## config.mk

```make
export PLATFORM = asap7
export DESIGN_NAME = mem_access_unit
export DESIGN_NICKNAME = d
export VERILOG_FILES = /design/src/rtl/mem_access_unit.sv
export SDC_FILE = /design/constraint.sdc
export NUM_CORES = 1
export LEC_CHECK = 0
export ABC_AREA = 1
export BUFFER_PORTS_ARGS = -buffer_cell BUFx2_ASAP7_75t_R
export CAP_MARGIN = 10
export CORE_UTILIZATION = 50
export CORNER = TC
export CTS_BUF_LIST = BUFx4_ASAP7_75t_R BUFx8_ASAP7_75t_R
export DETAILED_ROUTE_END_ITERATION = 12
export GPL_ROUTABILITY_DRIVEN = 1
export PLACE_DENSITY = 0.83
export SKIP_CTS_REPAIR_TIMING = 1
export SYNTH_ARGS = -nofsm -noshare
export SYNTH_HDL_FRONTEND = slang
export SYNTH_SLANG_ARGS = --single-unit
export TNS_END_PERCENT = 20
```

## constraint.sdc

```tcl
# times in ps, capacitances in fF
create_clock -name clk -period 570 [get_ports clk]
set_clock_uncertainty 10 [all_clocks]
set_input_delay 114 -clock clk [delete_from_list [all_inputs] [get_ports clk]]
set_output_delay 114 -clock clk [all_outputs]
set_load 1 [all_outputs]
```

## src/rtl/mem_access_unit.sv

```systemverilog
// rtl/mem_access_unit.sv - RV32I load/store unit: lane alignment, byte enables, load extension, timed memory handshake
// Optional define MAU_MISALIGN_TRAP_EN: misaligned half/word accesses trap (code 01) instead of being aligned down.
module mem_access_unit #(
   parameter int unsigned TIMEOUT = 255
) (
   input  logic        clk,
   input  logic        rst,
   input  logic        req_valid,
   output logic        req_ready,
   input  logic        req_write,
   input  logic [2:0]  funct3,
   input  logic [31:0] addr,
   input  logic [31:0] wdata,
   output logic        rsp_valid,
   output logic [31:0] rdata,
   output logic        err,
   output logic [1:0]  err_code,
   output logic        mem_req,
   output logic        mem_we,
   output logic [31:0] mem_addr,
   output logic [31:0] mem_wdata,
   output logic [3:0]  mem_be,
   input  logic        mem_ack,
   input  logic [31:0] mem_rdata
);

   typedef enum logic [1:0] {IDLE, WAIT, RESP} state_t;

   state_t      state_q, state_d;
   logic        req_ready_q, req_ready_d;
   logic        rsp_valid_q, rsp_valid_d;
   logic [31:0] rdata_q, rdata_d;
   logic        err_q, err_d;
   logic [1:0]  err_code_q, err_code_d;
   logic        mem_req_q, mem_req_d;
   logic        mem_we_q, mem_we_d;
   logic [31:0] mem_addr_q, mem_addr_d;
   logic [31:0] mem_wdata_q, mem_wdata_d;
   logic [3:0]  mem_be_q, mem_be_d;
   logic [15:0] wait_cnt_q, wait_cnt_d;
   logic [2:0]  funct3_q, funct3_d;
   logic [1:0]  off_q, off_d;
   logic        write_q, write_d;

   logic        illegal, misaligned, is_half, is_word;
   logic [1:0]  off_acc;
   logic [3:0]  be_acc;
   logic [31:0] wdata_acc;
   logic [31:0] lane, load_ext;

   // Decode of the request presented on the input side, used only at accept.
   always_comb begin
      is_half    = (funct3[1:0] == 2'b01);
      is_word    = (funct3[1:0] == 2'b10);
      illegal    = req_write ? (funct3 > 3'b010)
                             : ((funct3 == 3'b011) || (funct3[2:1] == 2'b11));
      misaligned = 1'b0;
      off_acc    = addr[1:0];
`ifdef MAU_MISALIGN_TRAP_EN
      misaligned = (is_half & addr[0]) | (is_word & (addr[1:0] != 2'b00));
`else
      if (is_half) begin
         off_acc = {addr[1], 1'b0};
      end else if (is_word) begin
         off_acc = 2'b00;
      end
`endif
      case (funct3[1:0])
         2'b00: begin
            be_acc    = 4'b0001 << off_acc;
            wdata_acc = {4{wdata[7:0]}};
         end
         2'b01: begin
            be_acc    = off_acc[1] ? 4'b1100 : 4'b0011;
            wdata_acc = {2{wdata[15:0]}};
         end
         default: begin
            be_acc    = 4'b1111;
            wdata_acc = wdata;
         end
      endcase
   end

   always_comb begin
      lane = mem_rdata >> {off_q, 3'b000};
      case (funct3_q)
         3'b000:  load_ext = {{24{lane[7]}}, lane[7:0]};
         3'b001:  load_ext = {{16{lane[15]}}, lane[15:0]};
         3'b100:  load_ext = {24'd0, lane[7:0]};
         3'b101:  load_ext = {16'd0, lane[15:0]};
         default: load_ext = lane;
      endcase
   end

   always_comb begin
      state_d     = state_q;
      req_ready_d = req_ready_q;
      rsp_valid_d = 1'b0;
      rdata_d     = rdata_q;
      err_d       = err_q;
      err_code_d  = err_code_q;
      mem_req_d   = mem_req_q;
      mem_we_d    = mem_we_q;
      mem_addr_d  = mem_addr_q;
      mem_wdata_d = mem_wdata_q;
      mem_be_d    = mem_be_q;
      wait_cnt_d  = wait_cnt_q;
      funct3_d    = funct3_q;
      off_d       = off_q;
      write_d     = write_q;
      case (state_q)
         IDLE: begin
            if (req_valid && req_ready_q) begin
               funct3_d    = funct3;
               write_d     = req_write;
               off_d       = off_acc;
               wait_cnt_d  = 16'd0;
               req_ready_d = 1'b0;
               if (illegal || misaligned) begin
                  state_d     = RESP;
                  rsp_valid_d = 1'b1;
                  err_d       = 1'b1;
                  err_code_d  = illegal ? 2'b11 : 2'b01;
                  rdata_d     = 32'd0;
               end else begin
                  state_d     = WAIT;
                  mem_req_d   = 1'b1;
                  mem_we_d    = req_write;
                  mem_addr_d  = {addr[31:2], 2'b00};
                  mem_wdata_d = wdata_acc;
                  mem_be_d    = be_acc;
               end
            end
         end
         WAIT: begin
            // An ack arriving in the timeout cycle still completes normally.
            if (mem_ack) begin
               state_d     = RESP;
               mem_req_d   = 1'b0;
               rsp_valid_d = 1'b1;
               err_d       = 1'b0;
               err_code_d  = 2'b00;
               rdata_d     = write_q ? 32'd0 : load_ext;
            end else if (wait_cnt_q == 16'(TIMEOUT - 1)) begin
               state_d     = RESP;
               mem_req_d   = 1'b0;
               rsp_valid_d = 1'b1;
               err_d       = 1'b1;
               err_code_d  = 2'b10;
               rdata_d     = 32'd0;
            end else begin
               wait_cnt_d = wait_cnt_q + 16'd1;
            end
         end
         RESP: begin
            state_d     = IDLE;
            req_ready_d = 1'b1;
         end
         default: begin
            state_d     = IDLE;
            req_ready_d = 1'b1;
         end
      endcase
   end

   always_ff @(posedge clk) begin
      if (rst) begin
         state_q     <= IDLE;
         req_ready_q <= 1'b1;
         rsp_valid_q <= 1'b0;
         rdata_q     <= 32'd0;
         err_q       <= 1'b0;
         err_code_q  <= 2'b00;
         mem_req_q   <= 1'b0;
         mem_we_q    <= 1'b0;
         mem_addr_q  <= 32'd0;
         mem_wdata_q <= 32'd0;
         mem_be_q    <= 4'b0000;
         wait_cnt_q  <= 16'd0;
         funct3_q    <= 3'b000;
         off_q       <= 2'b00;
         write_q     <= 1'b0;
      end else begin
         state_q     <= state_d;
         req_ready_q <= req_ready_d;
         rsp_valid_q <= rsp_valid_d;
         rdata_q     <= rdata_d;
         err_q       <= err_d;
         err_code_q  <= err_code_d;
         mem_req_q   <= mem_req_d;
         mem_we_q    <= mem_we_d;
         mem_addr_q  <= mem_addr_d;
         mem_wdata_q <= mem_wdata_d;
         mem_be_q    <= mem_be_d;
         wait_cnt_q  <= wait_cnt_d;
         funct3_q    <= funct3_d;
         off_q       <= off_d;
         write_q     <= write_d;
      end
   end

   assign req_ready = req_ready_q;
   assign rsp_valid = rsp_valid_q;
   assign rdata     = rdata_q;
   assign err       = err_q;
   assign err_code  = err_code_q;
   assign mem_req   = mem_req_q;
   assign mem_we    = mem_we_q;
   assign mem_addr  = mem_addr_q;
   assign mem_wdata = mem_wdata_q;
   assign mem_be    = mem_be_q;

endmodule

```

; ---- Word level (Yosys, flattened, before mapping)
; Index checks and enable logic that the tools add are counted.
[totals]
out_inout_bits = 107
register_bits = 129
word_cells = 92
input_bits = 104
[classes]
add_sub_neg = 1
n_eq_ne = 15
n_reduce_logical = 13
order_cmp = 1
mux = 43
bitwise_logic = 2
n_shift = 2
[op_table]
columns = operator, count
row1 = 32-bit 2-to-1 mux, 5
row2 = 32-bit case mux with 2 select lines, 2
row3 = 32-bit case mux with 4 select lines, 1
row4 = 16-bit 2-to-1 mux, 3
row5 = 16-bit case mux with 2 select lines, 1
row6 = 32-bit by 5-bit >> shifter with 32-bit output, 1
row7 = 2-bit 2-to-1 mux, 9
row8 = "16-bit by 1-bit adder with 16-bit output, second input constant", 1
row9 = "16-bit by 8-bit == test with 1-bit output, second input constant", 1
row10 = 1-bit 2-to-1 mux, 14
row11 = 4-bit AND reduction, 3
row12 = "2-bit != test, second input constant", 5
row13 = 1-bit case mux with 2 select lines, 4
row14 = 2-bit case mux with 2 select lines, 2
row15 = 4-bit case mux with 2 select lines, 1
row16 = "3-bit == test, second input constant", 2
row17 = 2-bit AND reduction, 3
row18 = "2-bit by 1-bit == test with 1-bit output, second input constant", 2
row19 = "2-bit == test, second input constant", 2
row20 = 2-bit logical NOT, 2
row21 = 4-bit 2-to-1 mux, 1
row22 = "1-bit by 2-bit left shift with 4-bit output, first input constant", 1
row23 = "3-bit by 1-bit == test with 1-bit output, second input constant", 1
row24 = "3-bit by 2-bit == test with 1-bit output, second input constant", 1
row25 = other kinds (8), 9

; ---- Longest topological paths before layout
; Gate-level depths: netlist of the first run.
[logic_depth]
word_depth = 6
ltp_mapped = 10
depth_no_buf = 9

; ---- Worst setup path after synthesis of the first run
; Ideal clock, no wire load.
[synth_path]
path_kind = input -> register
start = in funct3[1]
end = reg rdata_q[0], in the netlist rdata[0]
arrival_time_ps = 294.8
path_slack_ps = 243.7
required_ps = 538.5
path_stages = 10
path_buffers = 3
cell_sequence = BUFx4f -> INVx4 -> OA21x2 -> AOI21x1 -> INVx1 -> AO21x1 -> BUFx3 -> BUFx4f -> OAI21x1 -> AOI21x1
[synth_between]
elab_chain_len = 5
[synth_lines]
columns = element, line_no
row1 = from (decl), 11  ; input logic [2:0] funct3,
row2 = branches (longest 2 deep; another with 3-bit by 2-bit greater-than comparator with 1-bit output), --
row3 = 1-bit 2-to-1 mux (*), 55  ; illegal = req_write ? (funct3 > 3'b010)
row4 = 2-bit != test (no line) (*), --
row5 = 4-bit AND reduction (no line) (*), --
row6 = to (signal assigned), 187  ; rdata_q <= rdata_d;
row7 = to (decl), 32  ; logic [31:0] rdata_q, rdata_d;
; Mark *: on every way between the ends.
; A chain may end at the register's enable or synchronous reset.

; ---- Final worst setup path of the first run
[layout_path]
start = reg state_q[0]
end = reg mem_addr_q[8], in the netlist mem_addr[8]
[layout_between]
elab_chain_len = 2
[layout_lines]
columns = element, line_no
row1 = from (decl), 29  ; state_t state_q, state_d;
row2 = from (signal assigned), 184  ; state_q <= state_d;
row3 = 2-bit logical NOT, 111  ; case (state_q)
row4 = 3-bit AND reduction (no line), --
row5 = to (signal assigned), 192  ; mem_addr_q <= mem_addr_d;
row6 = to (decl), 37  ; logic [31:0] mem_addr_q, mem_addr_d;
; Every way passes these cells.

==> results of run 1 <==
==> per-layer routing <==
metal  track usage [%]  wire, um  vias up
M3                19.1      1010      493
M2                22.3       799     3993
M1                   -         -     3140
M6                   0         0        0
M4                4.27       273      136
M5                4.70       148        0
M7                   0         0        -
==> layout by cell type (no fill, tap or decap), drive strengths merged, types with 4 or more instances in the layout <==
master,instances
INV,178
AO21,57
AOI21,48
AO22,10
OA21,150
NAND2,34
DFFHQN,128
OAI21,74
BUF,237
AND2,32
OR3,7
AND3,23
NAND3,4
NOR2,64
==> state kept, by name (all words and copies together) (netlist names) <==
| signal | flops |
|---|---|
| mem_req | 1 |
| write_q | 1 |
| mem_we | 1 |
| state_q | 2 |
| rsp_valid | 1 |
| wait_cnt_q | 16 |
| mem_be | 4 |
| funct3_q | 3 |
| mem_addr | 30 |
| mem_wdata | 32 |
| err_code | 2 |
| rdata | 32 |
| req_ready | 1 |
| off_q | 2 |
==> worst reg2reg max path, delay by kind of cell (launching register included) <==
family | cells | stage delay (ps)
AND/OR/NAND/NOR | 2 | 95
AO/OA/AOI/OAI | 2 | 95
buffers and inverters | 2 | 100
flip-flops | 1 | 73
==> area by class of cell <==
class / count / area share [%]
tap: 104 / 2.52
timing repair buffer: 214 / 13.0
sequential: 128 / 31.0
tie: 2 / 0.0726
inverter: 170 / 6.37
multi-input combinational: 512 / 43.3
clock buffer: 23 / 3.16
clock inverter: 8 / 0.557
==> stage by stage <==
| step | setup slack, ps | std cells |
|---|---|---|
| after floorplan | 244 | 868 |
| after global placement | 134 | 1130 |
| after detailed placement | 129 | 1130 |
| after CTS | 196 | 1161 |
| after global routing | 173 | 1161 |
| final | 185 | 1161 |
==> where the power goes <==
part           switching (mW)  total [mW]  internal [mW]
clock                   0.106       0.239          0.133
combinational          0.0929       0.172         0.0786
sequential            0.00858       0.304          0.295
total                   0.207       0.714          0.507
==> final timing paths <==
kind | endpoint | slack (ps) | cells after the start
setup / recovery | mem_addr[8] | 185 | 6
hold / removal | err_code[0] | 43 | 1
setup reg to reg | mem_addr[8] | 185 | 6
hold reg to reg | err_code[0] | 43 | 1
==> cell families after synthesis <==
kind of cell,count (synthesis),synth area share [%]
AO/OA/AOI/OAI,346,35.7
buffers and inverters,226,13.3
AND/OR/NAND/NOR,166,14.8
flip-flops,128,36.2
other,1,0.0424
==> results.md, run 1 <==
Layout:
- Summing all multi-input logic gate instances after layout gives 52.2 um^2.
- The number of antenna diodes in the final layout is 0.
- The filler cells instantiated in the layout total 1055.
- The share of layout cells above drive strength 1 is 42.1%.
- Cells fill 59.9% of the core in the end.
- Summing all flip-flop and latch instances after layout gives between 30 and 40 um^2.
- The finished cells cover 120 um^2.
- The total number of nets in the final design is between 1000 and 1500.
- Compared with the post-synthesis result, the final layout area differs by 16.7%.

Min path:
- The beginning of the worst hold path is err_code[0].
- The class of the tightest hold or removal check is flop to flop.

Place:
- The count of input and output buffers is 208.
- The weighted congestion at the end of routability-driven global placement is 0.594.
- The HPWL reported at the end of detailed placement is 1680 um.
- The cell area after placement is 116 um^2.

Synth:
- In the post-synthesis netlist, the cell with the most instances is INVx1.
- The dominant synthesized flop cell is DFFHQNx1.
- Each instance of the synthesized netlist takes up on average 0.119 um^2.
- Yosys attributes the largest share of cell area to DFFHQNx1 (36%), OA21x2 (15%), OAI21x1 (8.4%), INVx1 (6.9%), AOI21x1 (5.4%).
- Of all cell types, the one taking the most synthesized area is DFFHQNx1.
- The synthesized design devotes to its leading area cell type 36.2% of total area.
- After technology mapping, the gate count stands at 867.
- The fraction of registers with async set/reset is 0%.
- Ranked by instance count, the synthesized netlist is headed by INVx1 (162), OA21x2 (150), DFFHQNx1 (128), OAI21x1 (74), NOR2x1 (60).
- The register bit total from synthesis is 128.
- In this run, distinct cell masters in the synthesized netlist total 32.
- In this run the cell area of the synthesized design comes to 103 um^2.
- The fraction of the yosys area taken by sequential cells is 36.2%.
- The total of warnings raised by yosys is 1.

Detailed routing:
- The number of vias per cell is 6.69.
- The first detailed-routing pass took 4 iterations.
- The post-detailed-route DRC marker count is 0.
- The initial DRC count is roughly 260.
- The number of antenna-violating nets in the routed design is 0.
- The routed design has around 2200 um of wire.
- Dividing the detail-routed wire length by the instance count gives 1.92 um.
- The total via count after detailed routing is roughly 7800.

Clock tree:
- The clock edge transition at the registers on the reported setup and hold paths is 16 ps.
- The number of CTS-inserted buffers is 17.
- TritonCTS built the clock tree.
- In this run the number of H-tree levels came out at 4.
- In this run the clock root is driven by a BUFx4.
- The clock passes through at most 2 buffers.
- The number of clock sinks seen by CTS is 128.
- At the later pin of the worst-skew pair, clock insertion delay measures 77 ps.

Global route:
- The overall overflow remaining after global route is 0.
- The total routing usage reported by global routing is 10.2%.
- The first global-routing pass estimated 3520 um of wire.
- The number of global-route vias before repair is 7359.
- Entering global routing, the biggest net connects 70 pins.

STA:
- For the pin with the worst max-slew slack, the measured transition is about 280 ps.
- The number of endpoints with negative hold slack in the final report was 0.
- The final count of negative-setup-slack endpoints is 0.
- The count of pins over their slew limit is 0.
- The final period demand of the worst path is a little under 400 ps.
- In the final timing run, aggregate negative setup slack is 0 ps.
- The final critical-path share of the clock period is 67.5%.
- Headroom to the max-slew limit came out at approximately 14%.
- For this run, the top clock speed supported by timing is 2600 MHz.
- The post-route worst hold slack is ~43 ps.
- Setup repair after global routing left no endpoint under its margin.

Setup path:
- The type of the worst setup path is flop to flop.
- Tracing the worst setup path back leads to its startpoint at state_q[0].
- The kind of end point of the critical path is a flop.
- Broken down by cell family, the worst path's largest delay share belongs to buffers and inverters.
- The most numerous cell type found on the critical path is OA21x2.
- The kind of launch point of the worst setup path is a flop.
- The required time of the worst setup path is 625 ps.
- The largest single stage delay on the critical path is 77 ps.
- Traced cell by cell, the critical path runs through AND4x1 -> INVx5 -> NOR2x2 -> BUFx3 -> OA21x2 -> OA21x2.
- The largest individual stage delay along the critical path comes from the cell AND4x1.
- The critical path buffer and inverter count is 2.
- The worst reg2reg path startpoint is state_q[0].
- The signal arrival time at the worst endpoint is 440 ps.
- The maximum fanout along the worst path is 67.

Outcome:
- The run finished with clean final reports.

Floorplan:
- The floorplan step defined a core boundary enclosing 201 um^2.
- The cell row count is 52.
- The die is 16.4 um tall.
- The die is 16.4 um wide.
- The die area is approximately 270 um^2.
- The initial cell density of the core is 51.4%.
- The I/O pin count is 211.

Power and ir drop:
- The overall power is about 710 uW.
- In this run the static leakage power is 111 nW.
- Power spread over the standard cell area amounts to 5930 nW/um^2.
- The worst ir drop on vdd is 0.00213 V.

Run:
- Max-cap violations in this run came to 0.
Power figures use the tool's default switching activity.
==> inputs of run 2 (changes only) <==
PLACE_DENSITY = 0.86   (was 0.83)
clock period = 320 ps   (was 570 ps; I/O delays follow)
==> run 2 against run 1 <==
Via count increased by 5.0%; sequential share of layout area down 1.4 points; fmax up 23%; critical endpoint is now rdata[24]; routed wire length grew 4.3%.
==> results.md, run 2 (synthesis results as in run 1) <==
Global route:
- The maximum number of pins on one net before global-route repair is 66 (-5.7%).
- The number of global-route vias before repair is 7368 (+0.12%).
- The overall overflow remaining after global route came to 0 (unchanged).
- The total routing usage reported by global routing is 10.5% (+0.25 points).
- The first-pass GRT wire length is 3580 um (+1.7%).

Layout:
- The area growth from synthesis to final layout is 22.1%.
- The total number of nets in the final design was 1208 (+5.1%).
- The multi-input logic area is 52.2 um^2 (unchanged).
- The count of filler cells inserted in the layout came to 981 (-7.0%).
- The antenna diode instance count is 0 (unchanged).
- In the layout the commonest cells are BUFx2 (248), INVx1 (161), OA21x2 (150).
- The sequential standard cell area came to 37.3 um^2 (unchanged).
- The summed area of non-filler cells in the final layout is 126 um^2 (+4.6%).
- The share of layout cells above drive strength 1 is 45.2% (+3.1 points).
- Leaving out fill and tap cells, the most frequent cell in the layout is BUFx2.

Power and ir drop:
- The worst ir drop on vdd is 0.00379 V (+78%).
- The power density over the cells was 10200 nW/um^2 (+72%).
- The leakage power summed over all cells is 119 nW (+6.4%).

Place:
- The cell area after placement is 118 um^2 (+2.1%).
- The HPWL reported at the end of detailed placement is 1770 um (+5.2%).
- The count of input and output buffers is 208 (unchanged).
- The weighted congestion at the end of routability-driven global placement is 0.615 (+3.5%).

Detailed routing:
- The number of vias per cell is 6.67 (-0.17%).
- The M3 routed wirelength is 1080 um (+6.8%).
- The count of TritonRoute iterations in the first routing pass is 4 (unchanged).
- The total wire length came to 2330 um (+4.3%).
- The average wire per cell in the routed design came to 1.90 um (-0.82%).
- The wire length the detailed router placed on M2 was 817 um (+2.3%).
- The routed length on M4 is 310 um (+14%).
- The post-detailed-route DRC marker count came to 0 (unchanged).
- The number of antenna-violating nets in the routed design came to 0 (unchanged).
- The total via count after detailed routing is 8149 (+5.0%).
- The initial DRC count came to 128 (-50%).
- The top metal layer carrying routed signals is M5.

Floorplan:
- The cell row count is 52 (unchanged).
- The width of the die is 16.4 um (unchanged).
- The die area is 268 um^2 (unchanged).
- The initial cell density of the core was 51.4% (unchanged).
- The overall die height was 16.4 um (unchanged).
- The area inside the core boundary is 201 um^2 (unchanged).
- The I/O pin count came to 211 (unchanged).

STA:
- The number of endpoints with negative hold slack in the final report is 0 (unchanged).
- The count of pins over their slew limit is 0 (unchanged).
- The final count of negative-setup-slack endpoints is 0 (unchanged).
- The worst-case headroom to the max-slew limit is 45.8% (+32 points).
- The final period demand of the worst path is 314 ps (-71.4 ps).
- The measured slew at the worst slew-check pin is 174 ps (-102 ps).
- The achievable clock frequency is 3190 MHz (+23%).
- The setup total negative slack is 0 ps (unchanged).
- The final critical-path share of the clock period was 98.0% (+30 points).
- Setup repair after global routing left no endpoint under its margin.

Min path:
- The cell depth of the worst hold path is 3 (+2).
- The class of the tightest hold or removal check is primary input to flop.

Setup path:
- The worst stage delay on the critical path was 69 ps (-7 ps).
- The kind of launch point of the worst setup path is a flop.
- The library cell contributing the largest single delay on the critical path is DFFHQNx1.
- The required time of the worst setup path is 369 ps (-255 ps).
- The maximum fanout along the worst path was 33 (-51%).
- The depth of the worst register-to-register path is 8 (+2).
- By instance count, the cell type seen most on the critical path is OAI21x1.
- Traced cell by cell, the critical path runs through INVx2 -> NOR2x2 -> AND2x4 -> OAI21x1 -> NAND2x2 -> BUFx10 -> OAI21x1 -> AOI21x1.
- The worst setup path is captured at a flop.
- The total number of cells along the worst setup path was 8 (+2).
- The signal arrival time at the worst endpoint is 363 ps (-77 ps).
- The family of cells with the greatest summed delay on the critical path is flip-flops.
- The critical path buffer and inverter count was 2 (unchanged).
- The type of the worst setup path is flop to flop.

Clock tree:
- TritonCTS built the clock tree.
- The deepest level of the CTS H-tree is 4 (unchanged).
- The maximum number of buffers from clock root to sink is 2 (unchanged).
- The clock latency at the later pin of the worst-skew pair came to 78 ps (about the same).
- The number of CTS-inserted buffers came to 17 (unchanged).
- The clock edge transition at the registers on the reported setup and hold paths is 17 ps (about the same).
- The number of clock sinks seen by CTS came to 128 (unchanged).
- CTS placed an instance of BUFx4 at the clock tree root.

Run:
- The max capacitance violation total is 0 (unchanged).

Outcome:
- The run finished with clean final reports.
[run 2: area by class of cell]
class,instances,area share [%]
tie cells,2,0.0695
multi-input cells,512,41.4
clock inverters,14,1.22
well taps,104,2.41
clock buffers,18,2.44
inverters,170,6.09
repair buffers,273,16.7
flip-flops and latches,128,29.6
[run 2: metrics by stage]
stage | std cells | power, mW | hold WS, ps | utilization [%] | setup slack (ps)
after floorplan | 868 | 0.811 | 41.4 | - | 42.4
after global placement | 1149 | 0.872 | 42.8 | 58.9 | 23.0
after detailed placement | 1149 | 0.875 | 43.7 | 58.9 | 21.2
after CTS | 1181 | 1.28 | -4.86 | 61.2 | 22.7
after global routing | 1221 | 1.32 | 0.353 | 62.7 | 2.22
final | 1221 | 1.29 | 5.15 | 62.7 | 6.35
[run 2: path summary, 6_finish.rpt]
check / from / endpoint / slack [ps]
max: state_q[1] / rdata[24] / 6
min: mem_ack / err_code[1] / 5
max reg2reg: state_q[1] / rdata[24] / 6
min reg2reg: err_code[0] / err_code[0] / 43
[run 2: metal layers]
layer	vias up	GRT usage, %
M1	3259	-
M2	4235	22.3
M3	528	19.7
M4	127	5.27
M5	0	4.34
M6	0	0
M7	-	0
[run 2: report_power, final]
| group | internal (mW) | switching [mW] |
|---|---|---|
| Combinational | 0.155 | 0.174 |
| Sequential | 0.525 | 0.0130 |
| Clock | 0.207 | 0.213 |
[run 2: worst reg2reg max path, stage delays in order (launching register included)]
cell and delay (ps):
DFFHQNx1 69, INVx2 20, NOR2x2 19, AND2x4 26, OAI21x1 32, NAND2x2 25
BUFx10 33, OAI21x1 46, AOI21x1 14
==> inputs of run 3 (changes only) <==
REMOVE_ABC_BUFFERS = 1   (was unset)
==> run 3 against run 2 <==
Flip-flop and latch count unchanged; largest power group unchanged; register-to-register slack better by 9 ps; combinational power is 1% higher; largest cell class unchanged; routed wire length fell by 0.95%; non-clock buffer count is the same; global-route usage decreased by 0.26 points; first-iteration DRC count is 2.3% higher; clock power rose by 5.2%; cell count unchanged.
==> results.md, run 3 (synthesis results as in run 1) <==
Power and ir drop:
- The internal power component was 891 uW (+0.38%).
- The power density over the cells is 10300 nW/um^2 (+0.49%).
- The leakage power summed over all cells came to 119 nW (+0.19%).
- The worst ir drop on vdd is 0.00411 V (+8.4%).
- The switching power as a share of total power was 32.2% (+1.1 points).
- The clock network power share is 33.8% (+1.1 points).
- The overall power is 1.31 mW (+2.1%).
- The power dissipated by switching net loads was 423 uW (+5.8%).
- The fraction of power consumed by combinational cells is 25.4% (about the same).
- The share of total power in sequential cells is 40.9% (-0.9 points).

Setup path:
- The critical path goes through NOR2x1 -> AND2x2 -> NAND2x1 -> OAI21x1 -> NAND2x2 -> BUFx24 -> OAI21x1 -> AOI21x1.
- For this design, the slowest cell found on the critical path is DFFHQNx1.
- The family of cells with the greatest summed delay on the critical path is simple AND/OR/NAND/NOR gates.
- The signal arrival time at the worst endpoint was 355 ps (-8 ps).
- The worst stage delay on the critical path was 69 ps (about the same).
- STA classifies the critical path startpoint as a flop.
- The required time of the worst setup path was 371 ps (about the same).
- The maximum fanout along the worst path is 31 (-6.1%).
- The type of the worst setup path is flop to flop.
- The most numerous cell type found on the critical path is OAI21x1.
- The kind of end point of the critical path is a flop.
- The critical path buffer and inverter count came to 1 (-1).

Global route:
- The total routing usage reported by global routing is 10.2% (-0.26 points).
- The maximum number of pins on one net before global-route repair is 45 (-32%).
- The number of global-route vias before repair is 7331 (-0.50%).
- The first-pass GRT wire length came to 3510 um (-2.1%).
- The overall overflow remaining after global route is 0 (unchanged).

Floorplan:
- The cell row count came to 52 (unchanged).
- The overall die height was 16.4 um (unchanged).
- The die area is 268 um^2 (unchanged).
- The initial cell density of the core is 51.4% (unchanged).
- The I/O pin count was 211 (unchanged).
- The area inside the core boundary is 201 um^2 (unchanged).
- The width of the die is 16.4 um (unchanged).

Detailed routing:
- The average wire per cell in the routed design is 1.89 um (-0.95%).
- The number of vias per cell was 6.66 (-0.22%).
- The M3 routed wirelength came to 1020 um (-5.0%).
- The initial DRC count is 131 (+2.3%).
- The post-detailed-route DRC marker count is 0 (unchanged).
- The total wire length came to 2300 um (-0.95%).
- The total via count after detailed routing is 8131 (-0.22%).
- The count of TritonRoute iterations in the first routing pass is 4 (unchanged).
- The routed length on M4 is 355 um (+15%).
- The wire length the detailed router placed on M2 came to 818 um (+0.12%).
- The number of antenna-violating nets in the routed design was 0 (unchanged).

Layout:
- The share of layout cells above drive strength 1 is 45.2% (unchanged).
- The antenna diode instance count is 0 (unchanged).
- The count of filler cells inserted in the layout was 968 (-1.3%).
- The library cell used most frequently in the layout, excluding fill and tap cells, is BUFx2.
- The total number of nets in the final design is 1208 (unchanged).
- The final core utilization is 63.7% (+0.98 points).
- In the layout the commonest cells are BUFx2 (249), INVx1 (161), OA21x2 (150).
- The area growth from synthesis to final layout is 24.0%.
- The summed area of non-filler cells in the final layout came to 128 um^2 (+1.6%).

Run:
- The max capacitance violation total is 0 (unchanged).

Clock tree:
- The clock edge transition at the registers on the reported setup and hold paths is 19 ps (about the same).
- TritonCTS built the clock tree.
- The deepest level of the CTS H-tree was 4 (unchanged).
- The number of clock sinks seen by CTS was 128 (unchanged).
- The CTS root buffer is BUFx4.
- The maximum number of buffers from clock root to sink was 2 (unchanged).
- The number of CTS-inserted buffers is 17 (unchanged).
- The clock latency at the later pin of the worst-skew pair is 79 ps (about the same).

STA:
- The number of endpoints with negative hold slack in the final report was 0 (unchanged).
- The count of pins over their slew limit is 0 (unchanged).
- The final critical-path share of the clock period is 95.1% (-2.9 points).
- The post-route worst hold slack is 5.92 ps (+0.775 ps).
- The worst-case headroom to the max-slew limit was 53.5% (+7.8 points).
- The setup total negative slack is 0 ps (unchanged).
- The measured slew at the worst slew-check pin is 149 ps (-24.9 ps).
- Setup repair after global routing left no endpoint under its margin.
- The final period demand of the worst path is 304 ps (-9.29 ps).
- The final count of negative-setup-slack endpoints is 0 (unchanged).
- The achievable clock frequency is 3290 MHz (+3.1%).

Place:
- The HPWL reported at the end of detailed placement is 1700 um (-4.0%).
- The cell area after placement is 118 um^2 (about the same).
- The count of input and output buffers was 208 (unchanged).
- The weighted congestion at the end of routability-driven global placement came to 0.573 (-6.7%).

Outcome:
- The flow ran to the end, and the final reports show no timing, DRC or antenna violations.

Min path:
- The class of the tightest hold or removal check is primary input to flop.
run 3: cell count changes in the layout (fill, tap and decap cells not counted), sizes merged:
cell     before  now
BUF         291  290
INV         183  176
CKINVDC       1    9
run 3: layer usage:
layer	vias to the layer above	GRT usage, %	part of all wire, %
M1	3259	-	-
M2	4200	22.4	36
M3	562	18.2	44
M4	108	5.89	15
M5	2	4.11	4.6
M6	0	0	0
M7	-	0	0
run 3: power groups by stage:
stage	Clock [mW]	Combinational (mW)	Sequential, mW
2_1_floorplan	0	0.216	0.556
3_3_place_gp	0	0.321	0.554
3_5_place_dp	0	0.323	0.555
4_1_cts	0.446	0.325	0.537
5_1_grt	0.462	0.348	0.538
6_report	0.443	0.333	0.537
run 3: final cells by class:
cell class / instances / area (um^2) / share of cell area [%]
Tap cell: 104 / 3.03 / 2.37
Tie cell: 2 / 0.0875 / 0.0684
Clock inverter: 15 / 3.57 / 2.79
Sequential cell: 128 / 37.3 / 29.2
Multi-Input combinational cell: 512 / 52.2 / 40.8
Clock buffer: 17 / 2.90 / 2.27
Inverter: 170 / 7.67 / 5.99
Timing Repair Buffer: 273 / 21.2 / 16.6
run 3: path summary, 6_finish.rpt:
kind                       from           to  slack, ps  cells after the start
setup / recovery  wait_cnt_q[4]    rdata[24]         16                      8
hold / removal          mem_ack  err_code[1]          6                      3
setup reg to reg  wait_cnt_q[4]    rdata[24]         16                      8
hold reg to reg     err_code[1]  err_code[1]         43                      1
run 3: worst register-to-register path, stage delays in order, from the launching register on:
cell and delay (ps):
DFFHQNx1 69, NOR2x1 24, AND2x2 26, NAND2x1 15, OAI21x1 33, NAND2x2 35, BUFx24 39, OAI21x1 22
AOI21x1 13
run 3: through the flow:
| step | std cells | worst slack (ps) |
|---|---|---|
| 6_report | 1221 | 15.6 |
| 5_1_grt | 1221 | 4.70 |
| 4_1_cts | 1180 | 21.7 |
| 3_5_place_dp | 1148 | 24.6 |
| 3_3_place_gp | 1148 | 26.9 |
| 2_1_floorplan | 812 | -115 |
